### config.mk
export PLATFORM = ihp-sg13g2
export DESIGN_NAME = hilo_mul_sequencer
export DESIGN_NICKNAME = d
export VERILOG_FILES = /design/src/rtl/hilo_mul_sequencer.sv
export SDC_FILE = /design/constraint.sdc
export NUM_CORES = 1
export LEC_CHECK = 0
export BUFFER_PORTS_ARGS = -buffer_cell sg13g2_buf_2
export CORE_UTILIZATION = 50
export DETAILED_ROUTE_END_ITERATION = 10
export PLACE_DENSITY = 0.71
export SKIP_LAST_GASP = 1
export SYNTH_ARGS = -nofsm -noshare
export SYNTH_HDL_FRONTEND = slang
export SYNTH_SLANG_ARGS = --single-unit
### constraint.sdc
create_clock -name Clk -period 9.8 [get_ports Clk]
set_input_delay 0.49 -clock Clk [delete_from_list [all_inputs] [get_ports Clk]]
set_output_delay 0.49 -clock Clk [all_outputs]
set_load 0.05 [all_outputs]
### src/rtl/hilo_mul_sequencer.sv
// hilo_mul_sequencer: multi-cycle HI/LO multiply sequencer for the EX stage.
// Iterative shift-add multiply retiring BITS_PER_CYCLE multiplier bits per cycle.
// Optional divide support (div/divu, restoring) when HILO_DIV_EN is defined.
module hilo_mul_sequencer #(
  parameter  int BITS_PER_CYCLE = 1,
  localparam int ITERS          = 32 / BITS_PER_CYCLE
) (
  input  logic        Clk,
  input  logic        Rst,
  input  logic        Start,
  input  logic [5:0]  ALUOp,
  input  logic [31:0] A,
  input  logic [31:0] B,
  input  logic        Abort,
  output logic        Stall,
  output logic        Busy,
  output logic [31:0] Hi,
  output logic [31:0] Lo,
  output logic [31:0] Result,
  output logic        ResultValid
);

  localparam logic [5:0] OP_MUL   = 6'b000011;
  localparam logic [5:0] OP_MULT  = 6'b000100;
  localparam logic [5:0] OP_MULTU = 6'b000101;
  localparam logic [5:0] OP_MADD  = 6'b000110;
  localparam logic [5:0] OP_MSUB  = 6'b000111;
  localparam logic [5:0] OP_MTHI  = 6'b010110;
  localparam logic [5:0] OP_MTLO  = 6'b010111;
  localparam logic [5:0] OP_MFHI  = 6'b011000;
  localparam logic [5:0] OP_MFLO  = 6'b011001;
`ifdef HILO_DIV_EN
  localparam logic [5:0] OP_DIV   = 6'b011101;
  localparam logic [5:0] OP_DIVU  = 6'b011110;
`endif

  typedef enum logic [1:0] {IDLE, ITER, FIN} state_t;

  state_t      state_q, state_d;
  logic [4:0]  cnt_q, cnt_d;
  logic [5:0]  op_q, op_d;
  logic        neg_q, neg_d;        // final product/quotient is negative
  logic [63:0] acc_q, acc_d;        // product accumulator / {rem, dividend}
  logic [63:0] mcand_q, mcand_d;    // multiplicand, pre-shifted each iteration
  logic [31:0] mplier_q, mplier_d;  // multiplier (consumed LSB first) / divisor
  logic [31:0] hi_q, hi_d, lo_q, lo_d, result_q, result_d;
  logic        rv_q, rv_d;
`ifdef HILO_DIV_EN
  logic        rneg_q, rneg_d;      // remainder follows the dividend sign
  logic [31:0] a_q, a_d;            // raw dividend for the divide-by-zero case
  logic [32:0] rem_t;
  logic [31:0] quo_t, quo_f, rem_f;
  logic        is_div;
`endif

  logic        is_mulcls, is_moveto, is_movefrom, is_mul, is_signed;
  logic [63:0] prod;

  // Magnitude of a possibly-signed operand; 0x80000000 maps to itself,
  // which is the correct unsigned magnitude (the 33-bit result fits in 32).
  function automatic logic [31:0] mag(input logic [31:0] v, input logic sgn);
    return (sgn && v[31]) ? (~v + 32'd1) : v;
  endfunction

  assign is_mul      = (ALUOp == OP_MUL);
  assign is_mulcls   = is_mul || (ALUOp == OP_MULT) || (ALUOp == OP_MULTU) ||
                       (ALUOp == OP_MADD) || (ALUOp == OP_MSUB);
  assign is_moveto   = (ALUOp == OP_MTHI) || (ALUOp == OP_MTLO);
  assign is_movefrom = (ALUOp == OP_MFHI) || (ALUOp == OP_MFLO);
`ifdef HILO_DIV_EN
  assign is_div      = (ALUOp == OP_DIV) || (ALUOp == OP_DIVU);
  assign is_signed   = (ALUOp != OP_MULTU) && (ALUOp != OP_DIVU);
`else
  assign is_signed   = (ALUOp != OP_MULTU);
`endif

  assign Busy        = (state_q != IDLE);
  assign Hi          = hi_q;
  assign Lo          = lo_q;
  assign Result      = result_q;
  assign ResultValid = rv_q;
  assign prod        = neg_q ? (~acc_q + 64'd1) : acc_q;

  // Hold HI/LO users while busy; hold a mul in EX until its result strobe,
  // at which point it is released and must not be re-accepted.
`ifdef HILO_DIV_EN
  assign Stall = Start && ((Busy && (is_mulcls || is_moveto || is_movefrom || is_div)) ||
                           (is_mul && !rv_q));
`else
  assign Stall = Start && ((Busy && (is_mulcls || is_moveto || is_movefrom)) ||
                           (is_mul && !rv_q));
`endif

  // Next-state: accept/iterate/finish; Abort overrides everything.
  always_comb begin
    state_d  = state_q;
    cnt_d    = cnt_q;
    op_d     = op_q;
    neg_d    = neg_q;
    acc_d    = acc_q;
    mcand_d  = mcand_q;
    mplier_d = mplier_q;
    hi_d     = hi_q;
    lo_d     = lo_q;
    result_d = result_q;
    rv_d     = 1'b0;
`ifdef HILO_DIV_EN
    rneg_d   = rneg_q;
    a_d      = a_q;
    rem_t    = {1'b0, acc_q[63:32]};
    quo_t    = acc_q[31:0];
    quo_f    = neg_q  ? (~acc_q[31:0] + 32'd1)  : acc_q[31:0];
    rem_f    = rneg_q ? (~acc_q[63:32] + 32'd1) : acc_q[63:32];
`endif
    if (Abort) begin
      state_d = IDLE;
    end else begin
      unique case (state_q)
        IDLE: begin
          if (Start && is_mulcls && !(is_mul && rv_q)) begin
            state_d  = ITER;
            cnt_d    = 5'd0;
            op_d     = ALUOp;
            neg_d    = is_signed && (A[31] ^ B[31]);
            acc_d    = 64'd0;
            mcand_d  = {32'd0, mag(A, is_signed)};
            mplier_d = mag(B, is_signed);
`ifdef HILO_DIV_EN
          end else if (Start && is_div) begin
            state_d  = ITER;
            cnt_d    = 5'd0;
            op_d     = ALUOp;
            neg_d    = is_signed && (A[31] ^ B[31]);
            rneg_d   = is_signed && A[31];
            a_d      = A;
            acc_d    = {32'd0, mag(A, is_signed)};
            mplier_d = mag(B, is_signed);
`endif
          end else if (Start && (ALUOp == OP_MTHI)) begin
            hi_d = A;
          end else if (Start && (ALUOp == OP_MTLO)) begin
            lo_d = A;
          end
        end
        ITER: begin
          cnt_d = cnt_q + 5'd1;
          if (cnt_q == 5'(ITERS - 1)) state_d = FIN;
`ifdef HILO_DIV_EN
          if ((op_q == OP_DIV) || (op_q == OP_DIVU)) begin
            for (int k = 0; k < BITS_PER_CYCLE; k++) begin
              rem_t = {rem_t[31:0], quo_t[31]};
              quo_t = {quo_t[30:0], 1'b0};
              if (rem_t >= {1'b0, mplier_q}) begin
                rem_t    = rem_t - {1'b0, mplier_q};
                quo_t[0] = 1'b1;
              end
            end
            acc_d = {rem_t[31:0], quo_t};
          end else
`endif
          begin
            acc_d    = acc_q + mcand_q * 64'(mplier_q[BITS_PER_CYCLE-1:0]);
            mcand_d  = mcand_q << BITS_PER_CYCLE;
            mplier_d = mplier_q >> BITS_PER_CYCLE;
          end
        end
        FIN: begin
          state_d = IDLE;
          unique case (op_q)
            OP_MULT, OP_MULTU: {hi_d, lo_d} = prod;
            OP_MADD:           {hi_d, lo_d} = {hi_q, lo_q} + prod;
            OP_MSUB:           {hi_d, lo_d} = {hi_q, lo_q} - prod;
            OP_MUL: begin
              result_d = prod[31:0];
              rv_d     = 1'b1;
            end
`ifdef HILO_DIV_EN
            OP_DIV, OP_DIVU: begin
              if (mplier_q == 32'd0) begin
                hi_d = a_q;
                lo_d = 32'hFFFF_FFFF;
              end else begin
                hi_d = rem_f;
                lo_d = quo_f;
              end
            end
`endif
            default: ;
          endcase
        end
        default: state_d = IDLE;
      endcase
    end
  end

  // State and datapath registers with synchronous reset.
  always_ff @(posedge Clk) begin
    if (Rst) begin
      state_q  <= IDLE;
      cnt_q    <= 5'd0;
      op_q     <= 6'd0;
      neg_q    <= 1'b0;
      acc_q    <= 64'd0;
      mcand_q  <= 64'd0;
      mplier_q <= 32'd0;
      hi_q     <= 32'd0;
      lo_q     <= 32'd0;
      result_q <= 32'd0;
      rv_q     <= 1'b0;
`ifdef HILO_DIV_EN
      rneg_q   <= 1'b0;
      a_q      <= 32'd0;
`endif
    end else begin
      state_q  <= state_d;
      cnt_q    <= cnt_d;
      op_q     <= op_d;
      neg_q    <= neg_d;
      acc_q    <= acc_d;
      mcand_q  <= mcand_d;
      mplier_q <= mplier_d;
      hi_q     <= hi_d;
      lo_q     <= lo_d;
      result_q <= result_d;
      rv_q     <= rv_d;
`ifdef HILO_DIV_EN
      rneg_q   <= rneg_d;
      a_q      <= a_d;
`endif
    end
  end

endmodule

==> reports/results.md, run 1 <==
| Group | Result | Reported |
|:---|:---|:---|
| floorplanning | Row Count | 87 |
| drt | Count of antenna-violating nets left after detailed routing | 0 |
| synth | Synth unique cells | 35 |
| critical path | Total buffers and inverters traversed by the critical path | 2 |
| clock network | TritonCTS clock tree | built |
| critical path | CP delay by family, top | simple AND/OR/NAND/NOR gates |
| clock network | Hold_buf cts | 0 |
| clock network | Clock buffer count from CTS | 43 |
| sta | Top achievable clock speed | 189 MHz |
| sta | Final period demand of the worst path | 5.30 ns |
| sta | Setup slack after layout | 4.50 ns |
| sta | Final hold violation count | 0 |
| critical path | Slowest Stage Delay on Critical Path | 0.38 ns |
| placed design | Total placed instance area | 0.0567 mm2 |
| cells and area | Share of cells above drive strength 1 | 4.66% |
| synth | Synthesized flop and latch total | 271 |
| synth | Mapped Cells | 4792 |
| power and ir drop | Power per cell area | 46.9 mW/mm2 |
| hold path | HP Class | flip-flop to flip-flop |
| floorplanning | Count of pins on the block boundary | 173 |
| drt | Routed wire per std cell | 26.9 um |
| power and ir drop | Worst IR Drop VDD | 0.00265 V |
| clock network | Buffer levels on the longest clock path | 3 |
| drt | Total number of vias | 32600 |
| sta | Final setup violating endpoints | 0 |
| placed design | Number of cells after detailed placement | 5041 |
| cells and area | Number of nets in the finished design | 5160 |
| job | Number of violations of the max-capacitance limit | 0 |
| cells and area | Final standard cell area without fillers | 0.0589 mm2 |
| floorplanning | Core Footprint | 0.109 mm2 |
| cells and area | Most common cell after layout, fill and taps aside | nand2_1 |
| status | Run status | complete, no violations |
| sta | Unrepaired setup endpoints after global routing | no |
| sta | Slew margin rel. | 60.6% |
| clock network | H-tree levels | 3 |
| placed design | PortBufs | 172 |
| placed design | DP Wirelength | 112 mm |
| critical path | Kind of start point of the critical path | flip-flop |
| floorplanning | Horizontal extent of the die | 366 um |
| sta | Final Skew | 0.0169 ns |
| cells and area | Area growth, synth to finish | 7.47% |
| critical path | Endpoint arrival time on the critical path | 5.45 ns |
| clock network | Number of cells upsized or downsized after cts | 0 |
| cells and area | Util after Layout | 54.2% |
| grt | Maximum number of pins on one net before global-route repair | 9 |
| synth | Synthesized area per cell | 11.4 um2 |
| sta | Sum of negative setup slack | 0 ns |
| clock network | Post-CTS setup buffer count | 0 |
| clock network | Worst-skew pair later-pin latency | 0.29 ns |
| sta | Max-slew violation total from the final report | 0 |
| clock network | Clock net sink count | 271 |
| critical path | Required time at the endpoint of the critical path | 9.96 ns |
| sta | Final period utilization | 54.0% |
| clock network | CTS clk-pin slew, worst paths | 0.03 ns |
| clock network | Clk Tree Root Cell | buf_16 |
| synth | Top FF cell, synth | dfrbpq_1 |
| floorplanning | Die height | 366 um |
| synth | Syn Std Cell Area | 0.0548 mm2 |
| floorplanning | Inserted tap cell count | 0 |
| synth | Register area share after synthesis | 24.2% |
| critical path | Cell occurring most often along the worst timing path | o21ai_1 |
| power and ir drop | Leakage component of the power | 3300 nW |
| critical path | Peak fanout along the critical path | 8 |
| placed design | RD Place Congestion | 0.531 |
| floorplanning | Starting Density | 50.4% |
| synth | Synth warnings | 1 |
| sta | Pins over their fanout limit | 0 |
| grt | Global-route congestion overflow total | 0 |
| critical path | Category of the critical setup timing path | flip-flop to flip-flop |
| cells and area | Diode count | 0 |
| drt | Starting DRC count in detailed routing | 2198 |
| critical path | Slowest-stage cell, CP | nand4_1 |
| grt | Global-route usage over all layers | 13.0% |
| sta | Tightest Pin Transition | 0.988 ns |
| grt | Number of antenna violations at the first check in global routing | 0 |
| drt | Post-detailed-route via-to-cell ratio | 6.40 |
| floorplanning | Die footprint | 0.134 mm2 |
| grt | Vias in the first global route | 31200 |
| critical path | Crit path capture type | flip-flop |
| drt | Total wire length | 137 mm |
| grt | Global-route wire length before repair | 209 mm |
| placed design | Post-placement setup slack | 4.64 ns |
| cells and area | Commonest cells after routing, fill and taps aside | nand2_1, o21ai_1, nor2_1 |
| drt | Total iterations of the first detailed-routing run | 5 |
| drt | Total DRC errors in the routed layout | 0 |
| cells and area | Number of cells in the finished layout apart from fillers | 5091 |
## cells by family (layout without fill, tap and decap cells)
kind of cell	after synthesis	count (layout)	synth area share (%)
compound gates	1366	1366	24.9
flops	271	271	24.2
buf+inv	795	824	10.5
simple gates	1955	1955	29.6
mux	19	19	0.629
xor+xnor	385	385	10.2
other cells	1	271	0.0132
## Yosys cell counts, types with 2 or more instances
library cell  count  share of area [%]
buf_2            50               0.83
and3_1           26               0.60
mux2_1           19               0.63
a22oi_1         133                2.6
xnor2_1         284                7.5
inv_2             2              0.026
nand2_1         598                7.9
a21oi_1         448                7.4
o21ai_1         571                9.5
or2_1            62                1.0
nor2_1          556                7.4
buf_8             5               0.22
xor2_1          101                2.7
and4_1            8               0.21
a21oi_2           3              0.079
nor3_1          170                2.8
buf_4            11               0.29
nor3_2            2              0.060
and2_1           93                1.5
a221oi_1        117                3.1
buf_1           572                7.6
or3_1            16               0.37
inv_1           155                1.5
nor4_2            8               0.32
nor2b_1          80                1.3
a21o_1           94                2.2
nand3_1         146                2.4
nand4_1          41               0.81
nand3b_1         16               0.37
nor4_1           28               0.56
nand2b_1         89                1.5
or4_1            15               0.40
dfrbpq_1        271                 24
## metrics by stage
stage          hold slack [ns]  total power [mW]
6_report                 0.270              2.76
5_1_grt                  0.289              2.82
4_1_cts                  0.275              2.76
3_5_place_dp             0.266              1.65
3_3_place_gp             0.266              1.65
2_1_floorplan            0.254              1.61
## registers in the layout, summed over array words and instances (netlist names)
name	count
mplier_q	32
neg_q	1
op_q	6
Result	32
Hi	32
Lo	32
acc_q	64
mcand_q	64
cnt_q	5
ResultValid	1
state_q	2
## final cells by class
type / count / area, um2
fill: 6626 / 49900
multi-input combinational: 3725 / 35800
sequential: 271 / 13300
timing repair buffer: 617 / 4790
clock buffer: 49 / 2220
tie: 271 / 1970
inverter: 157 / 858
clock inverter: 1 / 5.44
## final timing paths
path	startpoint	endpoint	slack, ns	cells after the start
worst max-delay path	acc_q[14]	Hi[31]	4.50	26
worst min-delay path	op_q[5]	op_q[5]	0.27	1
worst max register to register	acc_q[14]	Hi[31]	4.50	26
worst min register to register	op_q[5]	op_q[5]	0.27	1
## power breakdown
part | switching (mW) | total [mW] | internal (mW)
clock network | 0.389 | 1.12 | 0.727
registers | 0.00419 | 1.51 | 1.50
logic | 0.0916 | 0.134 | 0.0423
total | 0.484 | 2.76 | 2.27
## layer usage
metal | vias up | GRT usage [%] | routed length [um]
Metal5 | - | 0.0871 | 353
Metal4 | 22 | 0.185 | 7290
Metal3 | 1111 | 24.0 | 70100
Metal2 | 14800 | 27.7 | 59100
Metal1 | 16600 | - | -
(Power assumes the default switching activity.)
==> run 2: changes to the inputs <==
--- a/config.mk
+++ b/config.mk
@@ -5,10 +5,11 @@
 export SDC_FILE = /design/constraint.sdc
 export NUM_CORES = 1
 export LEC_CHECK = 0
+export ABC_AREA = 1
 export BUFFER_PORTS_ARGS = -buffer_cell sg13g2_buf_2
 export CORE_UTILIZATION = 50
 export DETAILED_ROUTE_END_ITERATION = 10
-export PLACE_DENSITY = 0.71
+export PLACE_DENSITY = 0.75
 export SKIP_LAST_GASP = 1
 export SYNTH_ARGS = -nofsm -noshare
 export SYNTH_HDL_FRONTEND = slang
==> constraint.sdc (replaced) <==
create_clock -name Clk -period 4.8 [get_ports Clk]
set_input_delay 0.24 -clock Clk [delete_from_list [all_inputs] [get_ports Clk]]
set_output_delay 0.24 -clock Clk [all_outputs]
set_load 0.05 [all_outputs]
==> run 2 against run 1 <==
First-iteration DRC count fell by 20%. The flow now finishes with violations (setup timing). Non-clock buffer count fell by 28. Register-to-register slack got worse by 4.6 ns. Synthesized cell count fell by 17%.
==> reports/results.md, run 2 <==
| Group | Result | Reported |
|:---|:---|:---|
| status | Run status | finished with violations |
| status | Failing checks | setup timing |
| critical path | Category of the critical setup timing path | flip-flop to flip-flop |
| placed design | Total placed instance area | 0.0479 mm2 |
| placed design | DP Wirelength | 90.5 mm |
| sta | Final setup violating endpoints | 9 |
| synth | Most common library cells after synthesis | nand2_1, a21oi_1, inv_1, nor2_1, o21ai_1 |
| sta | Max-slew violation total from the final report | 0 |
| placed design | Number of cells after detailed placement | 4414 |
| drt | Starting DRC count in detailed routing | 1758 |
| power and ir drop | Worst IR Drop VDD | 0.00380 V |
| drt | Routed wire per std cell | 24.7 um |
| critical path | Crit path capture type | flip-flop |
| sta | Setup slack after layout | -0.0842 ns |
| synth | Fraction of the mapped netlist area in simple logic gates | 31.9% |
| grt | Number of antenna violations at the first check in global routing | 0 |
| grt | Global-route usage over all layers | 12.6% |
| cells and area | Util after Layout | 57.9% |
| floorplanning | Starting Density | 50.3% |
| floorplanning | Horizontal extent of the die | 335 um |
| clock network | TritonCTS clock tree | built |
| sta | Tightest Pin Transition | 0.800 ns |
| cells and area | Number of cells in the finished layout apart from fillers | 4624 |
| synth | Xor-xnor portion of the synthesized cell area | 3.02% |
| synth | Multiplexer fraction of the synthesized cell area | 0% |
| synth | Synthesized flop and latch total | 271 |
| floorplanning | Die footprint | 0.112 mm2 |
| drt | Total wire length | 114 mm |
| cells and area | Sequential cell area | 0.0133 mm2 |
| clock network | Hold_buf cts | 0 |
| clock network | CTS clk-pin slew, worst paths | 0.03 ns |
| floorplanning | Count of pins on the block boundary | 173 |
| critical path | Required time at the endpoint of the critical path | 4.96 ns |
| critical path | Slowest-stage cell, CP | nand3b_1 |
| cells and area | Area growth, synth to finish | 14.9% |
| placed design | PortBufs | 172 |
| clock network | Clock net sink count | 271 |
| drt | Total DRC errors in the routed layout | 0 |
| drt | Post-detailed-route via-to-cell ratio | 6.06 |
| cells and area | Share of cells above drive strength 1 | 13.6% |
| floorplanning | Core Footprint | 0.0896 mm2 |
| job | Number of violations of the max-capacitance limit | 0 |
| synth | Synth warnings | 1 |
| synth | Syn Std Cell Area | 0.0451 mm2 |
| drt | Total iterations of the first detailed-routing run | 5 |
| drt | Count of antenna-violating nets left after detailed routing | 0 |
| grt | Global-route congestion overflow total | 0 |
| sta | Pins over their fanout limit | 0 |
| synth | Top FF cell, synth | dfrbpq_1 |
| cells and area | Commonest cells after routing, fill and taps aside | a21oi_1, nand2_1, inv_1 |
| grt | Vias in the first global route | 26000 |
| floorplanning | Row Count | 79 |
| sta | Final hold violation count | 0 |
| floorplanning | Die height | 335 um |
| power and ir drop | Final Total Pwr | 5.78 mW |
| clock network | Clock buffer count from CTS | 43 |
| sta | Sum of negative setup slack | -0.310 ns |
| cells and area | Most common cell after layout, fill and taps aside | a21oi_1 |
| cells and area | Biggest registers after layout | acc_q (64), mcand_q (64) |
| cells and area | Combined area of the multi-input logic cells | 0.0267 mm2 |
| sta | Top achievable clock speed | 205 MHz |
| sta | Min Hold Slack | 0.187 ns |
| critical path | Kind of start point of the critical path | flip-flop |
| sta | Slew margin rel. | 68.1% |
| synth | Largest cells by area after synthesis | dfrbpq_1, a21oi_1, nand2_1, o21ai_1, nor2_1 |
| clock network | Buffer levels on the longest clock path | 3 |
| synth | Portion of synthesized cell area occupied by the leading cell type | 29.4% |
| power and ir drop | Leakage component of the power | 2570 nW |
| sta | Final period utilization | 102% |
| cells and area | Diode count | 0 |
| critical path | Slowest Stage Delay on Critical Path | 0.20 ns |
| clock network | Clk Tree Root Cell | buf_16 |
| synth | Synthesized area per cell | 11.3 um2 |
| synth | Largest family of logic cells by synthesized area | simple AND/OR/NAND/NOR gates |
| synth | Synth unique cells | 40 |
| cells and area | Fill count | 5287 |
| cells and area | Final standard cell area without fillers | 0.0518 mm2 |
| cells and area | Number of nets in the finished design | 4693 |
| grt | Global-route wire length before repair | 169 mm |
| floorplanning | Inserted tap cell count | 0 |
| synth | Leading area contributor after synthesis | dfrbpq_1 |
| synth | Mapped Cells | 3978 |
| hold path | HP Class | input port to flip-flop |
| synth | Post-synthesis compound-gate area fraction | 23.2% |
| critical path | Peak fanout along the critical path | 6 |
| critical path | Endpoint arrival time on the critical path | 5.04 ns |
| grt | Maximum number of pins on one net before global-route repair | 9 |
| sta | Final period demand of the worst path | 4.88 ns |
| critical path | Cell occurring most often along the worst timing path | nand2_2 |
| sta | Final Skew | 0.0108 ns |
| synth | Register area share after synthesis | 29.4% |
| power and ir drop | Power per cell area | 112 mW/mm2 |
| clock network | Worst-skew pair later-pin latency | 0.28 ns |
| drt | Total number of vias | 28000 |
| synth | Cell with the most instances after synthesis | nand2_1 |
| placed design | Post-placement setup slack | -0.0717 ns |
| sta | Unrepaired setup endpoints after global routing | yes |
| clock network | H-tree levels | 3 |
| placed design | RD Place Congestion | 0.535 |
==> run 2: cell count changes after synthesis, moves of 61 or more <==
cell,change
buf_1,-364
inv_1,+300
o21ai_1,-213
xnor2_1,-191
nor2_1,-181
a21oi_1,+180
nand2_2,+124
a22oi_1,-111
xor2_1,-100
a21o_1,-72
and2_1,-66
or2_1,-61
==> run 2: cell type report <==
cell class / instances / share of cell area [%]
clock buffer: 49 / 4.29
clock inverter: 1 / 0.0105
inverter: 514 / 5.75
multi-input combinational: 2929 / 51.6
sequential: 271 / 25.6
tie: 271 / 3.79
timing repair buffer: 589 / 8.98
==> run 2: path summary, 6_finish.rpt <==
kind,end,slack [ns],startpoint,cells past startpoint
worst max-delay path,Hi[30],-0.08,acc_q[1],57
worst min-delay path,mplier_q[31],0.19,B[31],3
worst min register to register,op_q[4],0.28,op_q[4],1
worst max register to register,Hi[30],-0.08,acc_q[1],57
==> run 2: logic make-up (layout without fill, tap and decap cells) <==
family | Yosys count | count (layout)
AO/OA/AOI/OAI | 1099 | 1099
XOR/XNOR | 94 | 94
buffers and inverters | 777 | 1153
flip-flops | 271 | 271
other | 1 | 271
AND/OR/NAND/NOR | 1736 | 1736
==> run 2: what timing repair did <==
item,in CTS,in global routing
pin swaps,3,113
setup buffers,3,157
setup endpoints to repair,5,39
hold endpoints to repair,0,0
resized for setup,0,143
==> run 2: worst max-delay path, delay by kind of cell, from the launching register on <==
| family | cells | cell delay [ns] |
|---|---|---|
| DFF | 1 | 0.19 |
| and+or+nand+nor | 49 | 3.87 |
| AOI/OAI and AO/OA | 2 | 0.16 |
| xor gates and xnor gates | 1 | 0.15 |
| buffers and inverters | 5 | 0.36 |
==> run 2: metal layers <==
metal   up-vias  global-route usage, %  routed length (um)
Metal1    14200                      -                   -
Metal2    12600                   28.5               52200
Metal3     1162                   21.8               52400
Metal4       46                  0.783                8620
Metal5        -                  0.144                 856
==> run 2: where the power goes <==
part	internal (mW)	switching [mW]	total [mW]
Combinational	0.138	0.303	0.442
Clock	1.48	0.754	2.24
Sequential	3.09	0.0111	3.10
==> run 3: changes to the inputs <==
--- a/config.mk
+++ b/config.mk
@@ -10,6 +10,7 @@
 export CORE_UTILIZATION = 50
 export DETAILED_ROUTE_END_ITERATION = 10
 export PLACE_DENSITY = 0.75
+export RECOVER_POWER = 100
 export SKIP_LAST_GASP = 1
 export SYNTH_ARGS = -nofsm -noshare
 export SYNTH_HDL_FRONTEND = slang
==> run 3 against run 2 <==
The flow still finishes with violations (setup timing). Hold slack lost 0.0012 ns. Via count hardly changed. Critical path type unchanged. Clock power barely moved. Highest routed layer unchanged. Die area is the same. Utilization shrank 0.24 points. Combinational power barely moved. Global-route usage unchanged.
==> reports/results.md, run 3 (synthesized netlist as in run 2, its figures left out) <==
| Group | Result | Reported |
|:---|:---|:---|
| status | Run status | finished with violations |
| status | Failing checks | setup timing |
| placed design | Number of cells after detailed placement | 4414 |
| critical path | Required time at the endpoint of the critical path | 4.96 ns |
| sta | Tightest Pin Transition | 0.818 ns |
| floorplanning | Die height | 335 um |
| critical path | Slowest Stage Delay on Critical Path | 0.20 ns |
| cells and area | Sequential cell area | 0.0133 mm2 |
| placed design | DP Wirelength | 90.5 mm |
| cells and area | Diode count | 0 |
| floorplanning | Row Count | 79 |
| grt | Maximum number of pins on one net before global-route repair | 9 |
| placed design | PortBufs | 172 |
| cells and area | Combined area of the multi-input logic cells | 0.0267 mm2 |
| power and ir drop | Leakage component of the power | 2570 nW |
| hold path | HP Class | input port to flip-flop |
| cells and area | Fill count | 5328 |
| placed design | RD Place Congestion | 0.535 |
| drt | Starting DRC count in detailed routing | 1826 |
| cells and area | Commonest cells after routing, fill and taps aside | a21oi_1, nand2_1, buf_1 |
| clock network | Worst-skew pair later-pin latency | 0.28 ns |
| critical path | Reg2reg start | acc_q[1] |
| cells and area | Number of nets in the finished design | 4693 |
| drt | Total DRC errors in the routed layout | 0 |
| grt | Number of antenna violations at the first check in global routing | 0 |
| sta | Final period utilization | 102% |
| sta | Pins over their fanout limit | 0 |
| sta | Setup slack after layout | -0.0734 ns |
| floorplanning | Die footprint | 0.112 mm2 |
| power and ir drop | Internal Power | 4.71 mW |
| clock network | TritonCTS clock tree | built |
| power and ir drop | Switching power summed over all nets | 1.07 mW |
| hold path | Worst Min Path Start | B[31] |
| cells and area | Area growth, synth to finish | 14.4% |
| drt | Total wire length | 114 mm |
| drt | Total number of vias | 28000 |
| clock network | Buffer levels on the longest clock path | 3 |
| sta | Sum of negative setup slack | -0.238 ns |
| clock network | CTS clk-pin slew, worst paths | 0.03 ns |
| floorplanning | Count of pins on the block boundary | 173 |
| floorplanning | Horizontal extent of the die | 335 um |
| sta | Slew margin rel. | 67.4% |
| critical path | Kind of start point of the critical path | flip-flop |
| power and ir drop | Comb power frac | 7.6% |
| job | Number of violations of the max-capacitance limit | 0 |
| cells and area | Share of cells above drive strength 1 | 11.3% |
| clock network | Clock buffer count from CTS | 43 |
| grt | Global-route wire length before repair | 169 mm |
| sta | Final setup violating endpoints | 7 |
| grt | Vias in the first global route | 26000 |
| grt | Global-route congestion overflow total | 0 |
| critical path | Launching instance or port of the critical path | acc_q[1] |
| sta | Final hold violation count | 0 |
| critical path | Peak fanout along the critical path | 6 |
| power and ir drop | Power per cell area | 112 mW/mm2 |
| cells and area | Most common cell after layout, fill and taps aside | a21oi_1 |
| placed design | Post-placement setup slack | -0.0717 ns |
| sta | Unrepaired setup endpoints after global routing | yes |
| floorplanning | Starting Density | 50.3% |
| power and ir drop | Clock share of power | 38.7% |
| drt | Total iterations of the first detailed-routing run | 6 |
| cells and area | Biggest registers after layout | acc_q (64), mcand_q (64) |
| clock network | Clock net sink count | 271 |
| grt | Global-route usage over all layers | 12.6% |
| critical path | Endpoint arrival time on the critical path | 5.03 ns |
| sta | Final Skew | 0.0105 ns |
| critical path | Cell occurring most often along the worst timing path | nand2_2 |
| sta | Max-slew violation total from the final report | 0 |
| critical path | Category of the critical setup timing path | flip-flop to flip-flop |
| critical path | Crit path capture type | flip-flop |
| power and ir drop | Final Total Pwr | 5.77 mW |
| sta | Top achievable clock speed | 205 MHz |
| drt | Post-detailed-route via-to-cell ratio | 6.05 |
| critical path | Slowest-stage cell, CP | nand3b_1 |
| floorplanning | Inserted tap cell count | 0 |
| power and ir drop | Fraction of power spent switching nets | 18.4% |
| cells and area | Number of cells in the finished layout apart from fillers | 4624 |
| drt | Count of antenna-violating nets left after detailed routing | 0 |
| sta | Final period demand of the worst path | 4.87 ns |
| power and ir drop | Sequential Power Share | 53.6% |
| clock network | H-tree levels | 3 |
| drt | Routed wire per std cell | 24.6 um |
| clock network | Clk Tree Root Cell | buf_16 |
| power and ir drop | Worst IR Drop VDD | 0.00376 V |
| floorplanning | Core Footprint | 0.0896 mm2 |
## run 3: cell count changes in the layout (fill, tap and decap cells not counted)
cell     previous run  this run
inv_1             446       447
a21oi_2            17        15
nor2_2             66        65
buf_1             392       491
a21oi_1           619       621
inv_4              16        15
nor2_1            354       355
buf_2             195        96
nand2_1           580       583
nand2_2           196       193
## run 3: metrics by stage
step                      hold slack [ns]  utilization, %  instance area, um2
after floorplan                     0.264               -               47100
after global placement              0.275            53.4               47900
after detailed placement            0.276            53.4               47900
after CTS                           0.141            55.9               50100
after global routing                0.153            57.6               51600
final                               0.186            57.6               51600
## run 3: worst max-delay path, delay by kind of cell, from the launching register on
family	cells	cell delay [ns]
AOI/OAI and AO/OA	2	0.17
and+or+nand+nor	49	3.87
DFF	1	0.19
buffers and inverters	5	0.36
xor gates and xnor gates	1	0.16
## run 3: final timing paths
| check | end | slack [ns] | depth (start not counted) |
|---|---|---|---|
| max | Hi[30] | -0.07 | 57 |
| min | mplier_q[31] | 0.19 | 3 |
| max reg2reg | Hi[30] | -0.07 | 57 |
| min reg2reg | op_q[4] | 0.28 | 1 |
## run 3: what timing repair did
item,in CTS,in global routing
setup endpoints to repair,5,39
setup buffers,3,157
resized for setup,0,143
hold buffers,0,0
pin swaps,3,113
## run 3: power by group through the flow
stage | sequential [mW] | combinational, mW | clock (mW)
4_1_cts | 3.10 | 0.408 | 2.25
3_3_place_gp | 3.12 | 0.398 | 0
3_5_place_dp | 3.12 | 0.404 | 0
2_1_floorplan | 3.13 | 0.288 | 0
6_report | 3.10 | 0.441 | 2.24
5_1_grt | 3.10 | 0.483 | 2.34
## run 3: cell type report
| cell class | instances | area share (%) |
|---|---|---|
| Clock buffer | 49 | 4.31 |
| Clock inverter | 1 | 0.0105 |
| Inverter | 514 | 5.76 |
| Multi-Input combinational cell | 2929 | 51.7 |
| Sequential cell | 271 | 25.7 |
| Tie cell | 271 | 3.81 |
| Timing Repair Buffer | 589 | 8.66 |
## run 3: layer usage
| layer | vias to the layer above | track usage (%) | part of all wire, % | routed length [um] |
|---|---|---|---|---|
| Metal1 | 14200 | - | - | - |
| Metal4 | 41 | 0.783 | 7.5 | 8500 |
| Metal5 | - | 0.144 | 0.59 | 674 |
| Metal3 | 1107 | 21.8 | 46 | 52600 |
| Metal2 | 12600 | 28.5 | 46 | 52000 |
